## config.mk

```make
export PLATFORM = asap7
export DESIGN_NAME = pipeline_stall_ctrl
export DESIGN_NICKNAME = d
export VERILOG_FILES = /design/src/rtl/pipeline_stall_ctrl_pkg.sv /design/src/rtl/pipeline_stall_ctrl_sat_counter.sv /design/src/rtl/pipeline_stall_ctrl.sv
export SDC_FILE = /design/constraint.sdc
export NUM_CORES = 1
export LEC_CHECK = 0
export BUFFER_PORTS_ARGS = -buffer_cell BUFx2_ASAP7_75t_R
export CORE_ASPECT_RATIO = 0.8
export CORE_MARGIN = 1
export CORE_UTILIZATION = 45
export CORNER = TC
export DETAILED_ROUTE_END_ITERATION = 12
export HOLD_SLACK_MARGIN = 6.0
export PLACE_DENSITY_LB_ADDON = 0.3
export SLEW_MARGIN = 20
export SYNTH_ARGS = -nofsm -noshare
export SYNTH_HDL_FRONTEND = slang
export SYNTH_SLANG_ARGS = --single-unit
export TNS_END_PERCENT = 1
```

## constraint.sdc

```tcl
# times in ps, capacitances in fF
create_clock -name clk -period 317 [get_ports clk]
set_input_delay 31.7 -clock clk [delete_from_list [all_inputs] [get_ports clk]]
set_output_delay 31.7 -clock clk [all_outputs]
set_load 2 [all_outputs]
```

## src/rtl/pipeline_stall_ctrl_pkg.sv

```systemverilog
// Shared types for the pipeline stall/flush sequencer: FSM state encoding and
// the bundle of per-stage control outputs.
package pipeline_stall_ctrl_pkg;

    typedef enum logic [1:0] {
        STALL_RUN      = 2'd0,
        STALL_DIV_WAIT = 2'd1,
        STALL_DIV_DONE = 2'd2
    } stall_state_e;

    typedef struct packed {
        logic if_stall;
        logic id_stall;
        logic exe_stall;
        logic id_flush;
        logic exe_flush;
        logic mem_flush;
        logic div_start;
        logic div_done;
    } stall_ctrl_t;

    localparam stall_ctrl_t CTRL_IDLE = '0;

    // Freeze IF, ID and EXE and feed bubbles into MEM while the divider runs.
    function automatic stall_ctrl_t div_hold_ctrl();
        stall_ctrl_t c;
        c           = CTRL_IDLE;
        c.if_stall  = 1'b1;
        c.id_stall  = 1'b1;
        c.exe_stall = 1'b1;
        c.mem_flush = 1'b1;
        return c;
    endfunction

endpackage

```

## src/rtl/pipeline_stall_ctrl_sat_counter.sv

```systemverilog
// Saturating up-counter with synchronous clear; clear wins over increment.
module sat_counter #(
    parameter int W = 32
) (
    input  logic         clk,
    input  logic         nrst,
    input  logic         inc,
    input  logic         clr,
    output logic [W-1:0] count
);

    logic [W-1:0] count_q;
    logic [W-1:0] count_d;

    always_comb begin
        count_d = count_q;
        if (clr) begin
            count_d = '0;
        end else if (inc && (count_q != {W{1'b1}})) begin
            count_d = count_q + W'(1);
        end
    end

    always_ff @(posedge clk) begin
        if (!nrst) begin
            count_q <= '0;
        end else begin
            count_q <= count_d;
        end
    end

    assign count = count_q;

endmodule

```

## src/rtl/pipeline_stall_ctrl.sv

```systemverilog
// Stall/flush sequencer for the 5-stage pipeline: load-use hazards, multi-cycle
// divide occupancy in EXE and ID redirects become per-stage hold/bubble controls.
module pipeline_stall_ctrl
    import pipeline_stall_ctrl_pkg::*;
#(
    parameter int DIV_CYCLES = 34,
    parameter int CNT_W      = 32
) (
    input  logic             clk,
    input  logic             nrst,
    input  logic             hzd_exe_to_id_A,
    input  logic             exe_is_div,
    input  logic             id_jump_taken,
    input  logic             stall_cnt_clr,
    output logic             if_stall,
    output logic             id_stall,
    output logic             exe_stall,
    output logic             id_flush,
    output logic             exe_flush,
    output logic             mem_flush,
    output logic             div_start,
    output logic             div_done,
    output logic [CNT_W-1:0] stall_count
);

    localparam int                DCNT_W   = $clog2(DIV_CYCLES);
    // The start cycle and the final zero-count cycle both stall, hence the -2.
    localparam logic [DCNT_W-1:0] DIV_LOAD = DCNT_W'(DIV_CYCLES - 2);

    stall_state_e      state_q;
    stall_state_e      state_d;
    logic [DCNT_W-1:0] div_cnt_q;
    logic [DCNT_W-1:0] div_cnt_d;
    stall_ctrl_t       ctrl;

    always_comb begin
        state_d   = state_q;
        div_cnt_d = div_cnt_q;
        ctrl      = CTRL_IDLE;
        case (state_q)
            STALL_RUN: begin
                if (exe_is_div) begin
                    ctrl           = div_hold_ctrl();
                    ctrl.div_start = 1'b1;
                    div_cnt_d      = DIV_LOAD;
                    state_d        = STALL_DIV_WAIT;
                end else if (hzd_exe_to_id_A) begin
                    ctrl.if_stall  = 1'b1;
                    ctrl.id_stall  = 1'b1;
                    ctrl.exe_flush = 1'b1;
                end else if (id_jump_taken) begin
                    ctrl.id_flush  = 1'b1;
                end
            end
            STALL_DIV_WAIT: begin
                ctrl = div_hold_ctrl();
                if (div_cnt_q == '0) begin
                    state_d = STALL_DIV_DONE;
                end else begin
                    div_cnt_d = div_cnt_q - DCNT_W'(1);
                end
            end
            STALL_DIV_DONE: begin
                // Redirect held in ID during the divide is honoured on release.
                ctrl.div_done = 1'b1;
                ctrl.id_flush = id_jump_taken;
                state_d       = STALL_RUN;
            end
            default: begin
                state_d = STALL_RUN;
            end
        endcase
        if (!nrst) begin
            ctrl = CTRL_IDLE;
        end
    end

    always_ff @(posedge clk) begin
        if (!nrst) begin
            state_q   <= STALL_RUN;
            div_cnt_q <= '0;
        end else begin
            state_q   <= state_d;
            div_cnt_q <= div_cnt_d;
        end
    end

    assign if_stall  = ctrl.if_stall;
    assign id_stall  = ctrl.id_stall;
    assign exe_stall = ctrl.exe_stall;
    assign id_flush  = ctrl.id_flush;
    assign exe_flush = ctrl.exe_flush;
    assign mem_flush = ctrl.mem_flush;
    assign div_start = ctrl.div_start;
    assign div_done  = ctrl.div_done;

    sat_counter #(
        .W(CNT_W)
    ) u_stall_cnt (
        .clk   (clk),
        .nrst  (nrst),
        .inc   (ctrl.if_stall),
        .clr   (stall_cnt_clr),
        .count (stall_count)
    );

endmodule

```

-- Word level (Yosys, flattened, before mapping)
Cells that the tools add are included.
- bits in registers: 40
- bits of input ports: 6
- output and inout port bits: 40
- logic and storage cells: 38
- add/subtract/negate cells: 2
- equal/unequal tests: 6
- mux-type cells: 19
- bitwise gates (word level): 1
- reductions and logical operators: 7
- operators by type and width (operator ; number):
    adder 32 x 1 -> 32 bit (second input constant) ; 1
    inequality test 32 bit (second input constant) ; 1
    2-to-1 mux 6 bit ; 2
    one-hot mux 3 bit (2 select lines) ; 2
    one-hot mux 6 bit (2 select lines) ; 1
    2-to-1 mux 2 bit ; 5
    2-to-1 mux 8 bit ; 1
    zero test 6 bit ; 1
    inequality test 2 bit (second input constant) ; 3
    subtractor 6 x 1 -> 6 bit (second input constant) ; 1
    2-to-1 mux 1 bit ; 4
    one-hot mux 1 bit (2 select lines) ; 2
    one-hot mux 2 bit (2 select lines) ; 1
    2-to-1 mux 3 bit ; 1
    AND reduction 3 bit ; 1
    == test 2 x 1 -> 1 bit (second input constant) ; 1
    == test 2 bit (second input constant) ; 1
    zero test 2 bit ; 1
    AND reduction 2 bit ; 1
    nonzero test 2 bit ; 1
    OR reduction 2 bit ; 1
    logical AND 1 bit ; 1
    inverter 1 bit ; 1

-- Logic depth before layout (Yosys ltp)
Gate-level depths: netlist of the first run.
- depth in word-level cells: 6
- gate-level depth with buffers: 8
- gate-level depth less buffers: 6

-- By module
A second synthesis of the first run with hierarchy kept.
- cells, all modules: 251
- area total of the unflattened synthesis: 30.735 µm²
- modules (own cells, without submodules) (module ; instances ; cells an instance ; area an instance (µm²) ; seq. area each (µm²)):
    sat_counter ; 1 ; 193 ; 23.999 ; 9.331
    pipeline_stall_ctrl ; 1 ; 58 ; 6.736 ; 2.333

-- Least setup slack after synthesis of the first run
No wires, ideal clock.
- path kind: register -> register
- start: register u_stall_cnt.count_q[19], in the netlist u_stall_cnt.count[19]
- end: register u_stall_cnt.count_q[30], in the netlist u_stall_cnt.count[30]
- library setup time: 5.1 ps
- arrival: 303.7 ps
- data required time: 311.9 ps
- slack: 8.2 ps
- cell stages (with the launch flop): 8
- buffers on the path: 2
- period minus slack after synthesis: 308.8 ps
- cells stage by stage: DFFHQNx1 > OR4x1 > OR4x1 > BUFx6f > OR4x1 > BUFx6f > OR5x1 > AND3x2
- cells in the longest elaborated chain, start to end: 2
- elaborated cells between the ends (all ways): 3
- those cells by class: 1 x add/sub; 1 x eq/ne; 1 x reduce/logical
- RTL lines (item ; RTL line ; text):
    start: declaration ; pipeline_stall_ctrl_sat_counter.sv:12 ; logic [W-1:0] count_q;
    start signal: assignment ; pipeline_stall_ctrl_sat_counter.sv:28 ; count_q <= count_d;
    parallel branches: the longest is 2 deep, another holds adder 32 x 1 -> 32 bit ; - ;
Parallel ways; which one is timed is not known.
A chain may end at the register's enable or synchronous reset.

-- Worst setup path in the final report of the first run
- start: register u_stall_cnt.count_q[17], in the netlist u_stall_cnt.count[17]
- end: register u_stall_cnt.count_q[5], in the netlist u_stall_cnt.count[5]
- cells in the longest elaborated chain, start to end: 2
- RTL lines (item ; RTL line ; text):
    inequality test 32 bit ; pipeline_stall_ctrl_sat_counter.sv:19 ; end else if (inc && (count_q != {W{1'b1}})) begin
    logical AND 1 bit ; pipeline_stall_ctrl_sat_counter.sv:19 ;
No other way between the ends.

==> results of run 1 <==
kinds of logic (layout without fill, tap and decap cells):
kind of cell / after synthesis / count (layout) / share of synthesized area, %
xor+xnor: 2 / 2 / 0.935
simple gates: 116 / 116 / 32.2
flops: 40 / 40 / 34.0
buf+inv: 56 / 121 / 8.92
compound gates: 64 / 64 / 23.9
registers in the layout (all words and copies together) (netlist names):
signal	cells
div_cnt_q	6
state_q	2
u_stall_cnt.count	32
path summary, 6_finish.rpt:
| check | cells past startpoint | end | slack [ps] |
|---|---|---|---|
| worst max register to register | 7 | u_stall_cnt.count[5]$_SDFFE_PP0P_ | 13 |
| worst min register to register | 1 | u_stall_cnt.count[31]$_SDFFE_PP0P_ | 57 |
| worst max-delay path | 7 | u_stall_cnt.count[5]$_SDFFE_PP0P_ | 13 |
| worst min-delay path | 4 | u_stall_cnt.count[1]$_SDFFE_PP0P_ | 17 |
per-layer routing:
layer | wire length (µm) | vias to the layer above
M1 | - | 1114
M2 | 314 | 1525
M3 | 314 | 174
M4 | 81 | 26
M5 | 18 | 0
M6 | 0 | 0
M7 | 0 | -
cell usage after synthesis, types with 7 or more instances:
| library cell | instances | area, µm² |
|---|---|---|
| INVx1 | 42 | 1.84 |
| DFFHQNx1 | 40 | 11.7 |
| AND3x1 | 22 | 1.92 |
| OR3x1 | 21 | 1.84 |
| AO21x1 | 18 | 1.57 |
| OR4x1 | 17 | 1.74 |
| NOR2x1 | 12 | 1.05 |
| OA211x2 | 11 | 1.28 |
| OR2x2 | 11 | 0.962 |
| AND2x2 | 8 | 0.700 |
| BUFx2 | 8 | 0.583 |
| OAI21x1 | 8 | 0.933 |
| NAND2x1 | 7 | 0.612 |
| OA21x2 | 7 | 0.714 |
worst max-delay path, stage by stage (launching register included):
cell      delay (ps)
DFFHQNx1          69
OR4x1             52
OR4x1             43
BUFx3             28
NOR3x1            19
BUFx3             29
OR3x1             24
AND3x1            26
through the flow:
stage | hold WS [ps] | setup slack (ps) | power (W) | cell area, µm² | util, %
3_5_place_dp | 57.7 | 23.1 | 0.000201 | 40.2 | 54.7
5_1_grt | 14.7 | 6.63 | 0.000317 | 41.3 | 56.3
3_3_place_gp | 58.6 | 24.1 | 0.000201 | 40.2 | 54.7
6_report | 16.8 | 12.7 | 0.000310 | 41.3 | 56.3
2_1_floorplan | 41.8 | 8.23 | 0.000193 | 34.3 | -
4_1_cts | 6.58 | 17.6 | 0.000310 | 41.3 | 56.2
what timing repair did:
action                    4_1_cts  5_1_grt
hold buffers                    0        1
resized for setup               0        0
hold endpoints to repair        0        1
report_power, final:
group,internal (W),switching (W)
clock network,0.0000617,0.0000534
logic,0.0000164,0.0000217
registers,0.000153,0.00000372
total,0.000231,0.0000788
final cells by class:
type | instances | share of cell area (%)
clock buffers | 7 | 2.43
clock inverters | 1 | 0.176
inverters | 42 | 4.44
multi-input cells | 182 | 47.4
flip-flops and latches | 40 | 28.2
well taps | 56 | 3.95
repair buffers | 71 | 13.4
==> run metrics, run 1 <==
Setup Fix Bufs, Post-CTS=0; WL/cell=between 1.5 and 2 µm; most frequent cells in the layout=51 x BUFx2, 42 x INVx1, 40 x DFFHQNx1; final antenna-violating net count=0; vias per cell=7.12; Pwr Density=between 7000 and 8000 mW/mm²; Peak VDD IR=2.42 mV; launching point of the worst reg2reg path=u_stall_cnt.count[17]$_SDFFE_PP0P_; layout overhead on the synthesized area=20.5%; Hold Startpoint=stall_cnt_clr; ys async rst share=0%; Num CTS Buffers=5; crit path max fanout=8; grt ovf=0; Post-Syn Instances=between 200 and 300; Leakage=40.1 nW; GR Layer Usage M2=19.9%; crit path launch=u_stall_cnt.count[17]$_SDFFE_PP0P_; largest net degree at the start of global routing=27; Seq/Total Area, Yosys=34.0%; Bufs on Longest Clock Path=2; DRT iter0 DRCs=72; num ports=46; FF+latch count, synth=40; first-pass GRT wire length=1.19 mm; Slew HR=between 70% and 80%; Least-Margin Pin Slew=93.7 ps; Root Buffer=BUFx2; Placeable Area=73.5 µm²; CTS tree=built; most common cell after layout, fill and taps aside=BUFx2; placed cell count=390; Final min period=304 ps; Syn Std Cell Area=around 34 µm²; Vias=2839; Die Area=115 µm²; Die Ht=9.81 µm; dpl hpwl=559 µm; M3 Use GR=13.2%; Critical Path Start Type=flop; setup TNS after final layout=0 ps; Ys Warns=1; Max H-tree Level=2; M4 GRT Util=around 3.3%; Pre-antenna DRT Iters=4; Syn Nets=284; Min-Delay Path Class=primary input to flop; vias in the first global route=2568; nets@finish=348; Initial Utilization=46.7%; Distinct cells, synth=29; filler instances=392; Crit path required time=about 360 ps; Die X=11.8 µm; Max Cap Violations=0; standard-cell row count=28; post-route non-filler standard cell count=399; critical setup path kind=flop to flop; routability cong.=approximately 0.56; RSZ-0062 raised after global routing=false; Antenna Cells=0; status=finished clean; crit share post-route=roughly 96%; layout cell share with drive strength beyond 1=37.3%; endpoints failing hold=0; area of the multi-input gates=19.6 µm²; CTS Sinks=40; Clk Latency, worst-skew pair=around 58 ps; all-layer global routing usage=about 8%; ys flop type=DFFHQNx1; port bufs=45; setup violators final=0; Critical Path AT=about 350 ps; Layout Skew=7.11 ps; busiest grt layer=M2; DRC viols=0; Max Clock Freq=between 3000 and 4000 MHz; Slew Limit Fails=0; Sequential Area=11.7 µm²; Reg clk slew, reported paths=40 ps; average cell area after synthesis=~0.12 µm²; Critical Path End Type=flop; routed wire length=about 730 µm
Note: power is estimated with default switching activity, not from simulation.
==> run 2: changes to the inputs <==
--- a/config.mk
+++ b/config.mk
@@ -6,6 +6,7 @@
 export NUM_CORES = 1
 export LEC_CHECK = 0
 export BUFFER_PORTS_ARGS = -buffer_cell BUFx2_ASAP7_75t_R
+export CAP_MARGIN = 20
 export CORE_ASPECT_RATIO = 0.8
 export CORE_MARGIN = 1
 export CORE_UTILIZATION = 45
@@ -13,8 +14,11 @@
 export DETAILED_ROUTE_END_ITERATION = 12
 export HOLD_SLACK_MARGIN = 6.0
 export PLACE_DENSITY_LB_ADDON = 0.3
+export SETUP_SLACK_MARGIN = 15.0
 export SLEW_MARGIN = 20
 export SYNTH_ARGS = -nofsm -noshare
 export SYNTH_HDL_FRONTEND = slang
+export SYNTH_HIERARCHICAL = 1
+export SYNTH_MINIMUM_KEEP_SIZE = 0
 export SYNTH_SLANG_ARGS = --single-unit
 export TNS_END_PERCENT = 1
==> run 2 against run 1 <==
Effect of this change:
- area after synthesis fell by 10%
- non-clock buffer count grew 21
- hold slack better by 2.9 ps
- critical endpoint is now u_stall_cnt/count[27]$_SDFFE_PP0P_
- sequential power up 5%
- combinational power rose by 88%
- die area shrank 8.5%
- cell count decreased by 1.3%
- first-iteration DRC count up 26%
- setup slack worse by 13 ps
==> run metrics, run 2 <==
Leakage=41.3 nW; Final min period=317 ps; first-pass GRT wire length=1.09 mm; layout cell share with drive strength beyond 1=a little over two fifths; nets@finish=345; DRT iter0 DRCs=91; CTS Sinks=40; num ports=46; Post-Syn Instances=approximately 250; largest net degree at the start of global routing=26; Yosys top cell by area=DFFHQNx1; Layout Skew=4.64 ps; filler instances=381; hold-critical path endpoint=u_stall_cnt/count[19]$_SDFFE_PP0P_; R2R Setup Slk=0.1 ps; setup ws final=0.100 ps; pre-CTS setup slack=-2.48 ps; commonest cells in the netlist=43 x INVx1, 40 x DFFHQNx1, 19 x AND3x1; Antenna Cells=0; Least-Margin Pin Slew=99.3 ps; Hold Startpoint=stall_cnt_clr; routed wire length=656 µm; critical setup path kind=flop to flop; DRC viols=0; part of the power in registers=52.7%; Max H-tree Level=2; Net Sw Frac=29.4%; Slew Limit Fails=0; clock power share=24.2%; crit path max fanout=4; Critical Path End Type=flop; Crit path required time=358 ps; highest metal used=M5; RSZ-0062 raised after global routing=true; Pre-antenna DRT Iters=3; average cell area after synthesis=0.122 µm²; top-count cell post-synth=INVx1; Ys Warns=33; ys flop type=DFFHQNx1; worst flop-to-flop path endpoint=u_stall_cnt/count[27]$_SDFFE_PP0P_; layout overhead on the synthesized area=29.6%; Seq/Total Area, Yosys=38.0%; CTS tree=built; dpl hpwl=just over 500 µm; most frequent cells in the layout=52 x BUFx2, 46 x BUFx3, 41 x INVx1; all-layer global routing usage=7.96%; setup TNS after final layout=0 ps; Bufs on Longest Clock Path=2; Root Buffer=BUFx2; cts hold-fix bufs=0; Yosys top cell area share=38.0%; port bufs=45; launching point of the worst reg2reg path=state_q[0]$_SDFFE_PN0P_; ys async rst share=0%; status=finished clean; final antenna-violating net count=0; Slew HR=69.0%; Syn Std Cell Area=around 31 µm²; top cells by area, synth=DFFHQNx1 38%, INVx1 6.1%, OAI21x1 5.7%; routed wl M4=66 µm; Reg clk slew, reported paths=about 36 ps; Die Ht=9.39 µm; Min-Delay Path Class=primary input to flop; crit-path cells=INVx2, OR3x1, AND3x4, INVx4, OR2x2, OR4x2, OR4x2, OR5x1, OAI21x1; grt ovf=0; endpoints failing hold=0; FF+latch count, synth=40; crit share post-route=100%; routability cong.=between 0.5 and 0.6; Critical Path AT=358 ps; vias in the first global route=2462; setup violators final=0; Peak VDD IR=1.99 mV; Logic pwr share=23.0%; area of the multi-input gates=roughly 17 µm²; r2r worst-path depth=9; routed length on M2=approximately 260 µm; Placeable Area=approximately 67 µm²; Sequential Area=11.7 µm²; Internal=around 0.00022 W; Critical Path Start Type=flop; M3 Wirelength=303 µm; Syn Nets=~260; Die X=11.2 µm; Initial Utilization=45.9%; Max Cap Violations=0; max FFs per register=32; WL/cell=1.66 µm; Util after Layout=between 50 and 60%; vias per cell=6.65; Worst Path Buf+Inv=2; CP most frequent cell=OR4x2; crit-path max cell delay=63 ps; Die Area=106 µm²; switching power=0.0000919 W; Pwr Density=7840 mW/mm²; most common cell after layout, fill and taps aside=BUFx2; CP max stage cell=DFFHQNx1; Num CTS Buffers=5; Vias=2619; Min-Delay Path Depth=4; CP top delay family=simple AND/OR/NAND/NOR gates; Distinct cells, synth=25; Max Clock Freq=around 3200 MHz; standard-cell row count=27; Clk Latency, worst-skew pair=53 ps
-- run 2: changes by cell type after synthesis, moves of 5 or more --
cell and change:
AO21x1 -10, NOR2x1 -5, OAI21x1 +7, OR2x2 -6, OR3x1 -8, OR5x1 +6
-- run 2: worst min-delay path, cell delays in order --
cell    delay, ps
BUFx2          14
INVx1          10
AND3x1         17
AO21x1         18
-- run 2: cell type report --
cell class	count	area share (%)
inverters	43	4.87
repair buffers	92	18.7
well taps	54	3.95
clock buffers	8	1.57
multi-input cells	157	41.6
flip-flops and latches	40	29.3
-- run 2: how the worst max path moves through the flow --
stage	startpoint	end	slack (ps)	cells past startpoint
finish	state_q[0]$_SDFFE_PN0P_	u_stall_cnt/count[27]$_SDFFE_PP0P_	0.1	9
global route	state_q[0]$_SDFFE_PN0P_	u_stall_cnt/count[27]$_SDFFE_PP0P_	-11	9
CTS	state_q[0]$_SDFFE_PN0P_	u_stall_cnt/count[27]$_SDFFE_PP0P_	-0.9	9
detailed placement	u_stall_cnt/count[11]$_SDFFE_PP0P_	u_stall_cnt/count[27]$_SDFFE_PP0P_	-2	6
global placement	u_stall_cnt/count[11]$_SDFFE_PP0P_	u_stall_cnt/count[27]$_SDFFE_PP0P_	-0.2	6
floorplan	state_q[0]$_SDFFE_PN0P_	u_stall_cnt/count[27]$_SDFFE_PP0P_	-42	9
-- run 2: metrics by stage --
step	power, W	std cells	hold slack [ps]	instance area (µm²)
final	0.000312	394	19.7	39.8
after global routing	0.000320	394	17.1	39.8
after CTS	0.000312	394	19.0	39.8
after detailed placement	0.000243	383	57.6	38.8
after global placement	0.000242	383	57.0	38.8
after floorplan	0.000226	251	38.8	30.9
-- run 2: routing by layer --
| layer | vias to the layer above | global-route usage [%] |
|---|---|---|
| M5 | 0 | 2.49 |
| M7 | - | 0 |
| M1 | 1055 | - |
| M3 | 162 | 15.3 |
| M6 | 0 | 0 |
| M2 | 1370 | 18.2 |
| M4 | 32 | 2.82 |
-- run 2: power groups by stage --
stage          clock network [W]   logic, W  registers [W]
3_5_place_dp                   0  0.0000710       0.000172
6_report               0.0000756  0.0000720       0.000165
4_1_cts                0.0000761  0.0000714       0.000165
2_1_floorplan                  0  0.0000544       0.000172
5_1_grt                0.0000801  0.0000749       0.000165
3_3_place_gp                   0  0.0000707       0.000172
-- run 2: kinds of logic after synthesis --
kind of cell	synth area share [%]
simple gates	33.0
buf+inv	8.97
compound gates	18.0
flops	38.0
xor+xnor	2.09
-- run 2: repair_timing --
item / in CTS / in global routing
endpoints found under the hold margin: 0 / 0
setup endpoints to repair: 19 / 21
pin swaps: 14 / 6
setup buffers: 3 / 0
gates resized for setup: 3 / 0
==> run 3: changes to the inputs <==
--- a/config.mk
+++ b/config.mk
@@ -5,6 +5,7 @@
 export SDC_FILE = /design/constraint.sdc
 export NUM_CORES = 1
 export LEC_CHECK = 0
+export ABC_AREA = 1
 export BUFFER_PORTS_ARGS = -buffer_cell BUFx2_ASAP7_75t_R
 export CAP_MARGIN = 20
 export CORE_ASPECT_RATIO = 0.8
@@ -18,7 +19,5 @@
 export SLEW_MARGIN = 20
 export SYNTH_ARGS = -nofsm -noshare
 export SYNTH_HDL_FRONTEND = slang
-export SYNTH_HIERARCHICAL = 1
-export SYNTH_MINIMUM_KEEP_SIZE = 0
 export SYNTH_SLANG_ARGS = --single-unit
 export TNS_END_PERCENT = 1
==> run 3 against run 2 <==
Effect of this change:
- maximum frequency rose by 7.4%
- via count rose by 18%
- power rose by 6.6%
- sequential share of layout area fell by 5.2 points
- area after synthesis rose by 37%
- wire length rose by 25%
- setup slack improved by 22 ps
- critical endpoint is now if_stall
- highest routed layer unchanged
==> run metrics, run 3 <==
Peak VDD IR=2.81 mV; part of the power in registers=49.1%; switching power=0.000101 W; ys flop type=DFFHQNx1; Yosys top cell by area=DFFHQNx1; num ports=46; Internal=0.000232 W; Distinct cells, synth=24; Least-Margin Pin Slew=91.9 ps; largest net degree at the start of global routing=14; first-pass GRT wire length=1.36 mm; Leakage=40.1 nW; pre-CTS setup slack=between 15 and 20 ps; nets@finish=between 400 and 500; Die Ht=roughly 11 µm; Die Area=137 µm²; Max Cap Violations=0; Seq/Total Area, Yosys=27.6%; Critical Path AT=~260 ps; setup ws final=21.9 ps; total power draw=0.000333 W; Yosys top cell area share=27.6%; Logic pwr share=~22%; Die X=12.8 µm; Clk Latency, worst-skew pair=57 ps; Bufs on Longest Clock Path=2; Placeable Area=90.4 µm²; top cells by area, synth=DFFHQNx1 28%, NOR2x1 17%, NAND2x1 13%; crit path max fanout=8; Antenna Cells=0; commonest cells in the netlist=84 x NOR2x1, 62 x NAND2x1, 54 x INVx1; CTS tree=built; setup TNS after final layout=0 ps; Syn Std Cell Area=roughly 42 µm²; grt ovf=0; top-count cell post-synth=NOR2x1; port bufs=45; most frequent cells in the layout=83 x NOR2x1, 62 x NAND2x1, 54 x INVx1; max FFs per register=32; DRC viols=0; RSZ-0062 raised after global routing=true; Setup Fix Bufs, Post-CTS=0; CTS Sinks=40; Num CTS Buffers=5; routability cong.=0.562; Crit path required time=285 ps; Root Buffer=BUFx4; ys async rst share=0%; crit share post-route=93.1%; cts hold-fix bufs=0; setup violators final=0; Initial Utilization=a little under half; critical setup path kind=flop to primary output; Post-Syn Instances=379; FF+latch count, synth=40; Vias=3091; Net Sw Frac=roughly 30%; endpoints failing hold=0; Max Clock Freq=approximately 3400 MHz; average cell area after synthesis=0.111 µm²; standard-cell row count=31; clock power share=29.2%; Pwr Density=between 6000 and 7000 mW/mm²; PostCTS Resize Cnt=0; Syn Nets=approximately 390; all-layer global routing usage=between 7 and 8%; Layout Skew=3.65 ps; vias per cell=6.21; dpl hpwl=681 µm; Pre-antenna DRT Iters=3; Min-Delay Path Class=primary input to flop; Ys Warns=1; layout overhead on the synthesized area=14.7%; routed wire length=822 µm; R2R Setup Slk=~22 ps; Slew HR=around 71%; Final min period=295 ps; Critical Path End Type=primary output; status=finished clean; WL/cell=1.65 µm; final antenna-violating net count=0; Max H-tree Level=2; most common cell after layout, fill and taps aside=NOR2x1; Critical Path Start Type=flop; DRT iter0 DRCs=56; Reg clk slew, reported paths=24 ps; vias in the first global route=around 2900; Slew Limit Fails=0; layout cell share with drive strength beyond 1=25.9%
==> run 3: cell count changes after synthesis, moves of 12 or more <==
cell	before	now
AND3x1	19	7
OAI21x1	15	32
AOI21x1	5	25
NAND2x1	11	62
OR4x1	15	0
NOR2x1	7	84
==> run 3: cell type report <==
| cell class | count | area, µm² |
|---|---|---|
| fillers | 487 | 41.9 |
| well taps | 62 | 1.81 |
| inverters | 56 | 2.48 |
| repair buffers | 58 | 4.42 |
| multi-input cells | 274 | 27.2 |
| clock inverters | 1 | 0.0729 |
| flip-flops and latches | 40 | 11.7 |
| clock buffers | 7 | 0.787 |
==> run 3: worst paths after layout <==
| check | start | end | cells after the start |
|---|---|---|---|
| worst min-delay path | nrst | state_q[0]$_SDFFE_PN0P_ | 3 |
| worst max-delay path | state_q[0]$_SDFFE_PN0P_ | if_stall | 5 |
| worst max register to register | u_stall_cnt.count[24]$_SDFFE_PP0P_ | u_stall_cnt.count[13]$_SDFFE_PP0P_ | 8 |
| worst min register to register | u_stall_cnt.count[27]$_SDFFE_PP0P_ | u_stall_cnt.count[27]$_SDFFE_PP0P_ | 1 |
==> run 3: metal layers <==
metal,global-route usage (%),vias up,wire length [µm]
M5,2.29,0,25
M1,-,1284,-
M3,13.9,151,357
M6,0,0,0
M2,19.3,1627,369
M4,2.24,29,69
M7,0,-,0
==> run 3: cells by family after synthesis <==
family,count (synthesis),synth area share [%]
and+or+nand+nor,193,42.8
DFF,40,27.6
xor gates and xnor gates,2,0.760
buffers and inverters,65,8.05
AOI/OAI and AO/OA,79,20.8
==> run 3: power groups by stage <==
| stage | clock [W] | sequential, W | combinational [W] |
|---|---|---|---|
| 2_1_floorplan | 0 | 0.000170 | 0.0000608 |
| 3_3_place_gp | 0 | 0.000170 | 0.0000703 |
| 5_1_grt | 0.000104 | 0.000164 | 0.0000766 |
| 3_5_place_dp | 0 | 0.000170 | 0.0000716 |
| 4_1_cts | 0.0000987 | 0.000163 | 0.0000719 |
| 6_report | 0.0000974 | 0.000163 | 0.0000723 |
==> run 3: critical path: stages (launching register included) <==
cell and delay, ps:
DFFHQNx1 67, INVx1 17, NAND2x1 14, AOI21x1 46, BUFx3 38, BUFx2 23
==> run 3: per-stage QoR <==
stage	std cells	util (%)	hold WS [ps]	cell area (µm²)
after floorplan	379	-	53.3	42.2
after global placement	490	52.6	58.3	47.5
after detailed placement	490	52.6	58.4	47.5
after CTS	498	53.5	13.6	48.4
after global routing	498	53.6	14.8	48.4
final	498	53.6	13.8	48.4
